[config.mk]
export PLATFORM = ihp-sg13g2
export DESIGN_NAME = muldiv_unit
export DESIGN_NICKNAME = d
export VERILOG_FILES = /design/src/rtl/muldiv_unit.sv
export SDC_FILE = /design/constraint.sdc
export NUM_CORES = 1
export LEC_CHECK = 0
export BUFFER_PORTS_ARGS = -buffer_cell sg13g2_buf_2
export CAP_MARGIN = 40
export CORE_MARGIN = 17
export CORE_UTILIZATION = 45
export CTS_BUF_LIST = sg13g2_buf_16
export CTS_CLUSTER_SIZE = 4
export DETAILED_ROUTE_END_ITERATION = 8
export PLACE_DENSITY = 0.65
export SLEW_MARGIN = 20
export SYNTH_ARGS = -nofsm -noshare
export SYNTH_HDL_FRONTEND = slang
export SYNTH_SLANG_ARGS = --single-unit
[constraint.sdc]
create_clock -name Clk -period 3.7 [get_ports Clk]
set_input_delay 0.555 -clock Clk [delete_from_list [all_inputs] [get_ports Clk]]
set_output_delay 0.555 -clock Clk [all_outputs]
set_load 0.02 [all_outputs]
[src/rtl/muldiv_unit.sv]
// Iterative MIPS-style HI/LO multiply/divide unit: shift-add multiply, restoring divide.
// Optional MULDIV_EARLY_OUT_EN ends multiply CALC once the remaining multiplier bits are zero.
module muldiv_unit #(
    parameter int WIDTH = 32
) (
    input  logic             Clk,
    input  logic             Reset,
    input  logic             Start,
    input  logic [2:0]       Op,
    input  logic [WIDTH-1:0] A,
    input  logic [WIDTH-1:0] B,
    output logic             Busy,
    output logic             Done,
    output logic             DivZero,
    output logic [WIDTH-1:0] HI,
    output logic [WIDTH-1:0] LO
);

    localparam int CW = $clog2(WIDTH + 1);

    typedef enum logic [1:0] {
        S_IDLE,
        S_CALC,
        S_FIX,
        S_DONE
    } state_e;

    state_e state_q, state_d;

    logic [WIDTH-1:0] hi_q, hi_d;
    logic [WIDTH-1:0] lo_q, lo_d;
    logic             dz_q, dz_d;
    logic             div_q, div_d;
    logic             neg_q, neg_d;
    logic             aneg_q, aneg_d;
    logic [WIDTH-1:0] mcand_q, mcand_d;
    logic [WIDTH-1:0] acc_q, acc_d;
    logic [WIDTH-1:0] mq_q, mq_d;
    logic [CW-1:0]    cnt_q, cnt_d;
`ifdef MULDIV_EARLY_OUT_EN
    logic [WIDTH-1:0] mrem_q, mrem_d;
`endif

    logic             accept;
    logic             arith_go;
    logic             dz_go;
    logic             a_neg, b_neg;
    logic [WIDTH-1:0] a_mag, b_mag;
    logic             calc_last;
    logic             early;
    logic [WIDTH:0]   msum;
    logic [WIDTH:0]   dshift;
    logic [WIDTH:0]   ddiff;
    logic [2*WIDTH-1:0] prod;
    logic [2*WIDTH-1:0] prod_fix;

    assign accept   = Start && (state_q == S_IDLE || state_q == S_DONE);
    assign arith_go = accept && !Op[2];
    assign dz_go    = arith_go && Op[1] && (B == '0);

    // Even opcodes (MULT, DIV) are the signed variants.
    assign a_neg = !Op[0] && A[WIDTH-1];
    assign b_neg = !Op[0] && B[WIDTH-1];
    assign a_mag = a_neg ? -A : A;
    assign b_mag = b_neg ? -B : B;

`ifdef MULDIV_EARLY_OUT_EN
    assign early = !div_q && (mrem_q[WIDTH-1:1] == '0);
`else
    assign early = 1'b0;
`endif
    assign calc_last = (cnt_q == CW'(WIDTH - 1)) || early;

    assign msum   = {1'b0, acc_q} + {1'b0, (mq_q[0] ? mcand_q : '0)};
    assign dshift = {acc_q, mq_q[WIDTH-1]};
    assign ddiff  = dshift - {1'b0, mcand_q};

    // An early exit leaves the product short of its final right shifts.
`ifdef MULDIV_EARLY_OUT_EN
    assign prod = {acc_q, mq_q} >> (CW'(WIDTH) - cnt_q);
`else
    assign prod = {acc_q, mq_q};
`endif
    assign prod_fix = neg_q ? -prod : prod;

    always_ff @(posedge Clk or posedge Reset) begin
        if (Reset) begin
            state_q <= S_IDLE;
        end else begin
            state_q <= state_d;
        end
    end

    always_comb begin
        state_d = state_q;
        unique case (state_q)
            S_IDLE, S_DONE: begin
                state_d = S_IDLE;
                if (arith_go) begin
                    state_d = dz_go ? S_DONE : S_CALC;
                end
            end
            S_CALC: begin
                if (calc_last) begin
                    state_d = S_FIX;
                end
            end
            S_FIX: state_d = S_DONE;
            default: state_d = S_IDLE;
        endcase
    end

    always_comb begin
        Busy = (state_q == S_CALC) || (state_q == S_FIX);
        Done = (state_q == S_DONE);
    end

    always_comb begin
        hi_d    = hi_q;
        lo_d    = lo_q;
        dz_d    = dz_q;
        div_d   = div_q;
        neg_d   = neg_q;
        aneg_d  = aneg_q;
        mcand_d = mcand_q;
        acc_d   = acc_q;
        mq_d    = mq_q;
        cnt_d   = cnt_q;
`ifdef MULDIV_EARLY_OUT_EN
        mrem_d  = mrem_q;
`endif
        if (state_q == S_CALC) begin
            cnt_d = cnt_q + CW'(1);
`ifdef MULDIV_EARLY_OUT_EN
            mrem_d = mrem_q >> 1;
`endif
            if (div_q) begin
                if (ddiff[WIDTH]) begin
                    acc_d = dshift[WIDTH-1:0];
                    mq_d  = {mq_q[WIDTH-2:0], 1'b0};
                end else begin
                    acc_d = ddiff[WIDTH-1:0];
                    mq_d  = {mq_q[WIDTH-2:0], 1'b1};
                end
            end else begin
                acc_d = msum[WIDTH:1];
                mq_d  = {msum[0], mq_q[WIDTH-1:1]};
            end
        end else if (state_q == S_FIX) begin
            if (div_q) begin
                lo_d = neg_q ? -mq_q : mq_q;
                hi_d = aneg_q ? -acc_q : acc_q;
            end else begin
                hi_d = prod_fix[2*WIDTH-1:WIDTH];
                lo_d = prod_fix[WIDTH-1:0];
            end
        end else if (accept) begin
            if (arith_go) begin
                dz_d    = dz_go;
                div_d   = Op[1];
                neg_d   = a_neg ^ b_neg;
                aneg_d  = a_neg;
                acc_d   = '0;
                cnt_d   = '0;
                mcand_d = Op[1] ? b_mag : a_mag;
                mq_d    = Op[1] ? a_mag : b_mag;
`ifdef MULDIV_EARLY_OUT_EN
                mrem_d  = b_mag;
`endif
                if (dz_go) begin
                    hi_d = A;
                    lo_d = '1;
                end
            end else if (Op == 3'd4) begin
                hi_d = A;
            end else if (Op == 3'd5) begin
                lo_d = A;
            end
        end
    end

    always_ff @(posedge Clk or posedge Reset) begin
        if (Reset) begin
            hi_q    <= '0;
            lo_q    <= '0;
            dz_q    <= 1'b0;
            div_q   <= 1'b0;
            neg_q   <= 1'b0;
            aneg_q  <= 1'b0;
            mcand_q <= '0;
            acc_q   <= '0;
            mq_q    <= '0;
            cnt_q   <= '0;
`ifdef MULDIV_EARLY_OUT_EN
            mrem_q  <= '0;
`endif
        end else begin
            hi_q    <= hi_d;
            lo_q    <= lo_d;
            dz_q    <= dz_d;
            div_q   <= div_d;
            neg_q   <= neg_d;
            aneg_q  <= aneg_d;
            mcand_q <= mcand_d;
            acc_q   <= acc_d;
            mq_q    <= mq_d;
            cnt_q   <= cnt_d;
`ifdef MULDIV_EARLY_OUT_EN
            mrem_q  <= mrem_d;
`endif
        end
    end

    assign DivZero = dz_q;
    assign HI      = hi_q;
    assign LO      = lo_q;

endmodule

==> impl.org <==
** Floorplanning
- From left edge to right edge, the die measures 287 µm.
- The initial utilization of the core area, before any placement, comes to between 40% and 50%.
- Taps Inserted :: 0
- Area of the die :: approximately 82000 µm²
- In this run the core area contains 66 standard-cell rows.
- Floorplan die height :: 287 µm
- The total area inside the core boundary comes to roughly 63000 µm².
- Boundary pin count :: ~140

** STA
- Max-fanout violation count :: 1
- Setup repair after global routing missed its margin :: no
- At the pin with the least slew margin, the transition time is 529 ps.
- The final number of max-transition violations was 0.
- Worst setup slack after layout :: roughly 120 ps
- Setup violations remaining at the end of the flow were counted as 0.
- Final critical path time including I/O delays and setup :: roughly 3600 ps
- Worst clock skew on the final layout :: roughly 18 ps
- Final count of hold timing violations :: 0
- After layout, the worst path uses 96.8% of the clock period.
- Headroom to the max-slew limit :: between 70% and 80%
- Peak clock frequency supported by timing :: around 0.28 GHz

** Setup path
- Counting stages on the worst path, the most repeated cell is sg13g2_nor4_2.
- Largest incremental delay on the critical path :: approximately 270 ps
- Walking the worst path, the cells encountered are or4_1, nor4_2, nand4_1, nor4_2, nand4_1, nand2b_2, or4_1, nor4_2, nand2b_2, or3_1, nor2_1, a21o_1, buf_1, nand2_1, nor3_1, nor2_1, xnor2_1, a21oi_1, mux2_1.
- Worst setup path class :: register to register
- Data on the critical path is required at its endpoint by 3880 ps.
- The worst setup path is launched from a register.
- The slowest stage of the critical path is the sg13g2_or4_1 cell.
- Worst path arrival time :: about 3800 ps
- The worst setup path is captured at a register.
- In this run the worst path has a maximum fanout of 7.

** Global route
- Via count of the first global-routing pass :: around 16k
- The total overflow left after global routing is 0.
- Entering global routing, the biggest net connects 17 pins.
- The number of antenna violations at the first check in global routing was 0.
- Global routing used between 10% and 20% of the available tracks.
- First-pass GRT wire length :: about 120000 µm

** Pwr
- For this design the static power due to leakage is roughly 2100 nW.
- Areal power density over the cells :: ~430 nW/µm²
- Maximum resistive drop on vdd :: 8.82 mV

** Run status
- The flow ran to the end, but the final reports show violations.
- The checks that failed: max-fanout violations.

** Cells and area
- Synthesis-to-layout area growth :: 10.3%
- The finished cells cover about 32000 µm².
- In the final design database the tool counted 2497 nets.
- Fraction of the core area covered by cells at the end of the flow :: between 50% and 60%
- Non-Filler Instances :: approximately 2.4k
- The number of antenna diodes in the final layout is 0.
- In the final layout, the share of cells above drive strength 1 is under 10%.

** Synth
- Syn Inst Count :: approximately 2.3k
- The synthesized design devotes to its leading area cell type 29.3% of total area.
- Total standard cell area after synthesis :: 28700 µm²
- Seq/Total Area, Yosys :: between 20% and 30%
- Cell with the most instances after synthesis :: sg13g2_o21ai_1
- The synthesized design contains between 150 and 200 register bits.
- Synthesis instantiated 37 different standard cells from the library.
- The most used flip-flop cell after synthesis is sg13g2_dfrbpq_1.
- Synthesis produced a netlist with a net count of 2332.
- For this run, the number of Yosys warnings is 1.
- Of all cell types, the one taking the most synthesized area is sg13g2_dfrbpq_1.
- Cell types occupying the most area after synthesis :: sg13g2_dfrbpq_1, sg13g2_o21ai_1, sg13g2_xnor2_1
- Mean instance size in the synthesized netlist :: roughly 13 µm²
- Top cell types by occurrence after synthesis :: sg13g2_o21ai_1, sg13g2_nor2_1, sg13g2_nand2_1

** Route
- Summing over every cut layer, the via total after detailed routing is 16.7k.
- For this block, wires on Metal2 add up to 38000 µm.
- Dividing the detail-routed via count by the number of cells gives a little under 7.
- Once detail routing completed, the nets flagged for antenna violations numbered 0.
- The first routing iteration left about 1.4k violations.
- Dividing the detail-routed wire length by the instance count gives 31.8 µm.
- The first detailed-routing pass ran for 7 iterations.
- Routed length on Metal3 :: between 30000 and 40000 µm
- Total Routed Length :: slightly below 80000 µm
- DR WL Metal4 :: between 5000 and 6000 µm
- In the routed design, unresolved DRC markers number 0.

** Placement
- Total half-perimeter wirelength after legalization and detailed placement :: between 60000 and 70000 µm
- Summing all placed instances gives a cell area of 29300 µm².
- The congestion estimate from routability-driven global placement came to approximately 0.54.
- Port buffer count :: about 140
- Placement Setup Slack :: -150 ps
- Cell Count Post-Placement :: about 2.4k

** Clock tree
- CTS tree :: done
- At the later pin of the worst-skew pair, clock insertion delay measures roughly 300 ps.
- The tree built by TritonCTS fans out to around 170 sinks.
- Clock root buffer :: sg13g2_buf_16
- Cts bufs inserted :: just under 50
- In this run the number of H-tree levels came out at 5.
- Clock slew at the register clock pins of the worst setup and hold paths :: approximately 20 ps
- Largest buffer count on any clock path :: 3

** Hold path
- Worst hold-check path type :: register to register

** Flow run
- Across the run, the number of max-cap violations was 0.
-- flip-flops by register name, summed over array words and instances (netlist names) --
name     flops
HI          32
LO          32
acc_q       32
mcand_q     32
mq_q        32
cnt_q        6
state_q      2
DivZero      1
aneg_q       1
div_q        1
neg_q        1
-- layout make-up --
type / instances / area [µm²]
Clock inverter: 12 / 65.3
Clock buffer: 49 / 2220
Timing Repair Buffer: 392 / 3120
Sequential cell: 172 / 8430
Inverter: 86 / 468
Multi-Input combinational cell: 1726 / 17400
Fill cell: 3744 / 31200
-- metrics by stage --
stage                     total power, mW  TNS (ps)  hold slack (ps)
after CTS                            13.5         0              287
final                                13.7         0              286
after floorplan                      9.19         0              263
after global placement               10.7     -33.2              274
after global routing                 14.5         0              301
after detailed placement             10.8     -3560              280
-- where the power goes --
group	internal [mW]	switching [mW]	total [mW]
logic	2.55	4.00	6.55
registers	3.74	0.664	4.41
clock network	1.93	0.777	2.71
total	8.22	5.44	13.7
-- kinds of logic (layout without fill, tap and decap cells) --
family | count (synthesis) | count (layout) | synth area share, %
compound gates | 628 | 628 | 21.9
simple gates | 829 | 829 | 24.5
xor+xnor | 230 | 230 | 11.6
mux | 39 | 39 | 2.46
flops | 172 | 172 | 29.3
buf+inv | 364 | 539 | 10.2
-- cell usage in the layout (no fill, tap or decap) --
cell,count
sg13g2_o21ai_1,269
sg13g2_buf_1,246
sg13g2_nor2_1,239
sg13g2_nand2_1,235
sg13g2_a21oi_1,201
sg13g2_dfrbpq_1,171
sg13g2_xnor2_1,167
sg13g2_buf_2,145
sg13g2_inv_1,98
sg13g2_nand2b_1,71
sg13g2_xor2_1,63
sg13g2_a221oi_1,56
sg13g2_a22oi_1,50
sg13g2_a21o_1,49
sg13g2_buf_16,49
sg13g2_nor3_1,47
sg13g2_nand3_1,45
sg13g2_and2_1,41
sg13g2_mux2_1,39
sg13g2_nor2b_1,38
sg13g2_or2_1,20
sg13g2_nor4_1,19
sg13g2_nand4_1,13
sg13g2_nand3b_1,12
sg13g2_or3_1,11
sg13g2_nor4_2,9
sg13g2_and4_1,6
sg13g2_and3_1,6
sg13g2_or4_1,5
sg13g2_nand2_2,4
sg13g2_nand2b_2,3
sg13g2_a21oi_2,3
sg13g2_nor2_2,3
sg13g2_and3_2,1
sg13g2_nor3_2,1
sg13g2_dfrbpq_2,1
sg13g2_buf_8,1
-- per-layer routing --
layer   track usage (%)  vias to the layer above  part of all wire, %
Metal4            0.793                       12                  7.5
Metal1                -                     8059                    -
Metal3             18.9                      759                   43
Metal5                0                        -                0.059
Metal2             30.3                     7873                   49
-- final timing paths --
path | depth (start not counted) | slack, ps | endpoint | start
max | 19 | 120 | HI[11]$_DFFE_PP0P_ | mq_q[3]$_DFFE_PP0P_
min | 2 | 290 | cnt_q[3]$_DFFE_PP0P_ | cnt_q[3]$_DFFE_PP0P_
max reg2reg | 19 | 120 | HI[11]$_DFFE_PP0P_ | mq_q[3]$_DFFE_PP0P_
min reg2reg | 2 | 290 | cnt_q[3]$_DFFE_PP0P_ | cnt_q[3]$_DFFE_PP0P_
max in group asynchronous | 6 | 2020 | state_q[0]$_DFFE_PP0P_ | Reset
min in group asynchronous | 2 | 650 | HI[23]$_DFFE_PP0P_ | Reset
-- critical path, delay by kind of cell (launching register included) --
family | cells | cell delay, ps
buffers and inverters | 1 | 130
AOI/OAI and AO/OA | 2 | 460
and+or+nand+nor | 14 | 2410
xor gates and xnor gates | 1 | 100
muxes | 1 | 150
DFF | 1 | 220
-- timing repair --
action                     4_1_cts  5_1_grt
setup endpoints to repair        0       57
setup buffers                    0        5
hold buffers                     0        0
resized for setup                0        3
No activity file was read; power rests on OpenSTA's default activity.
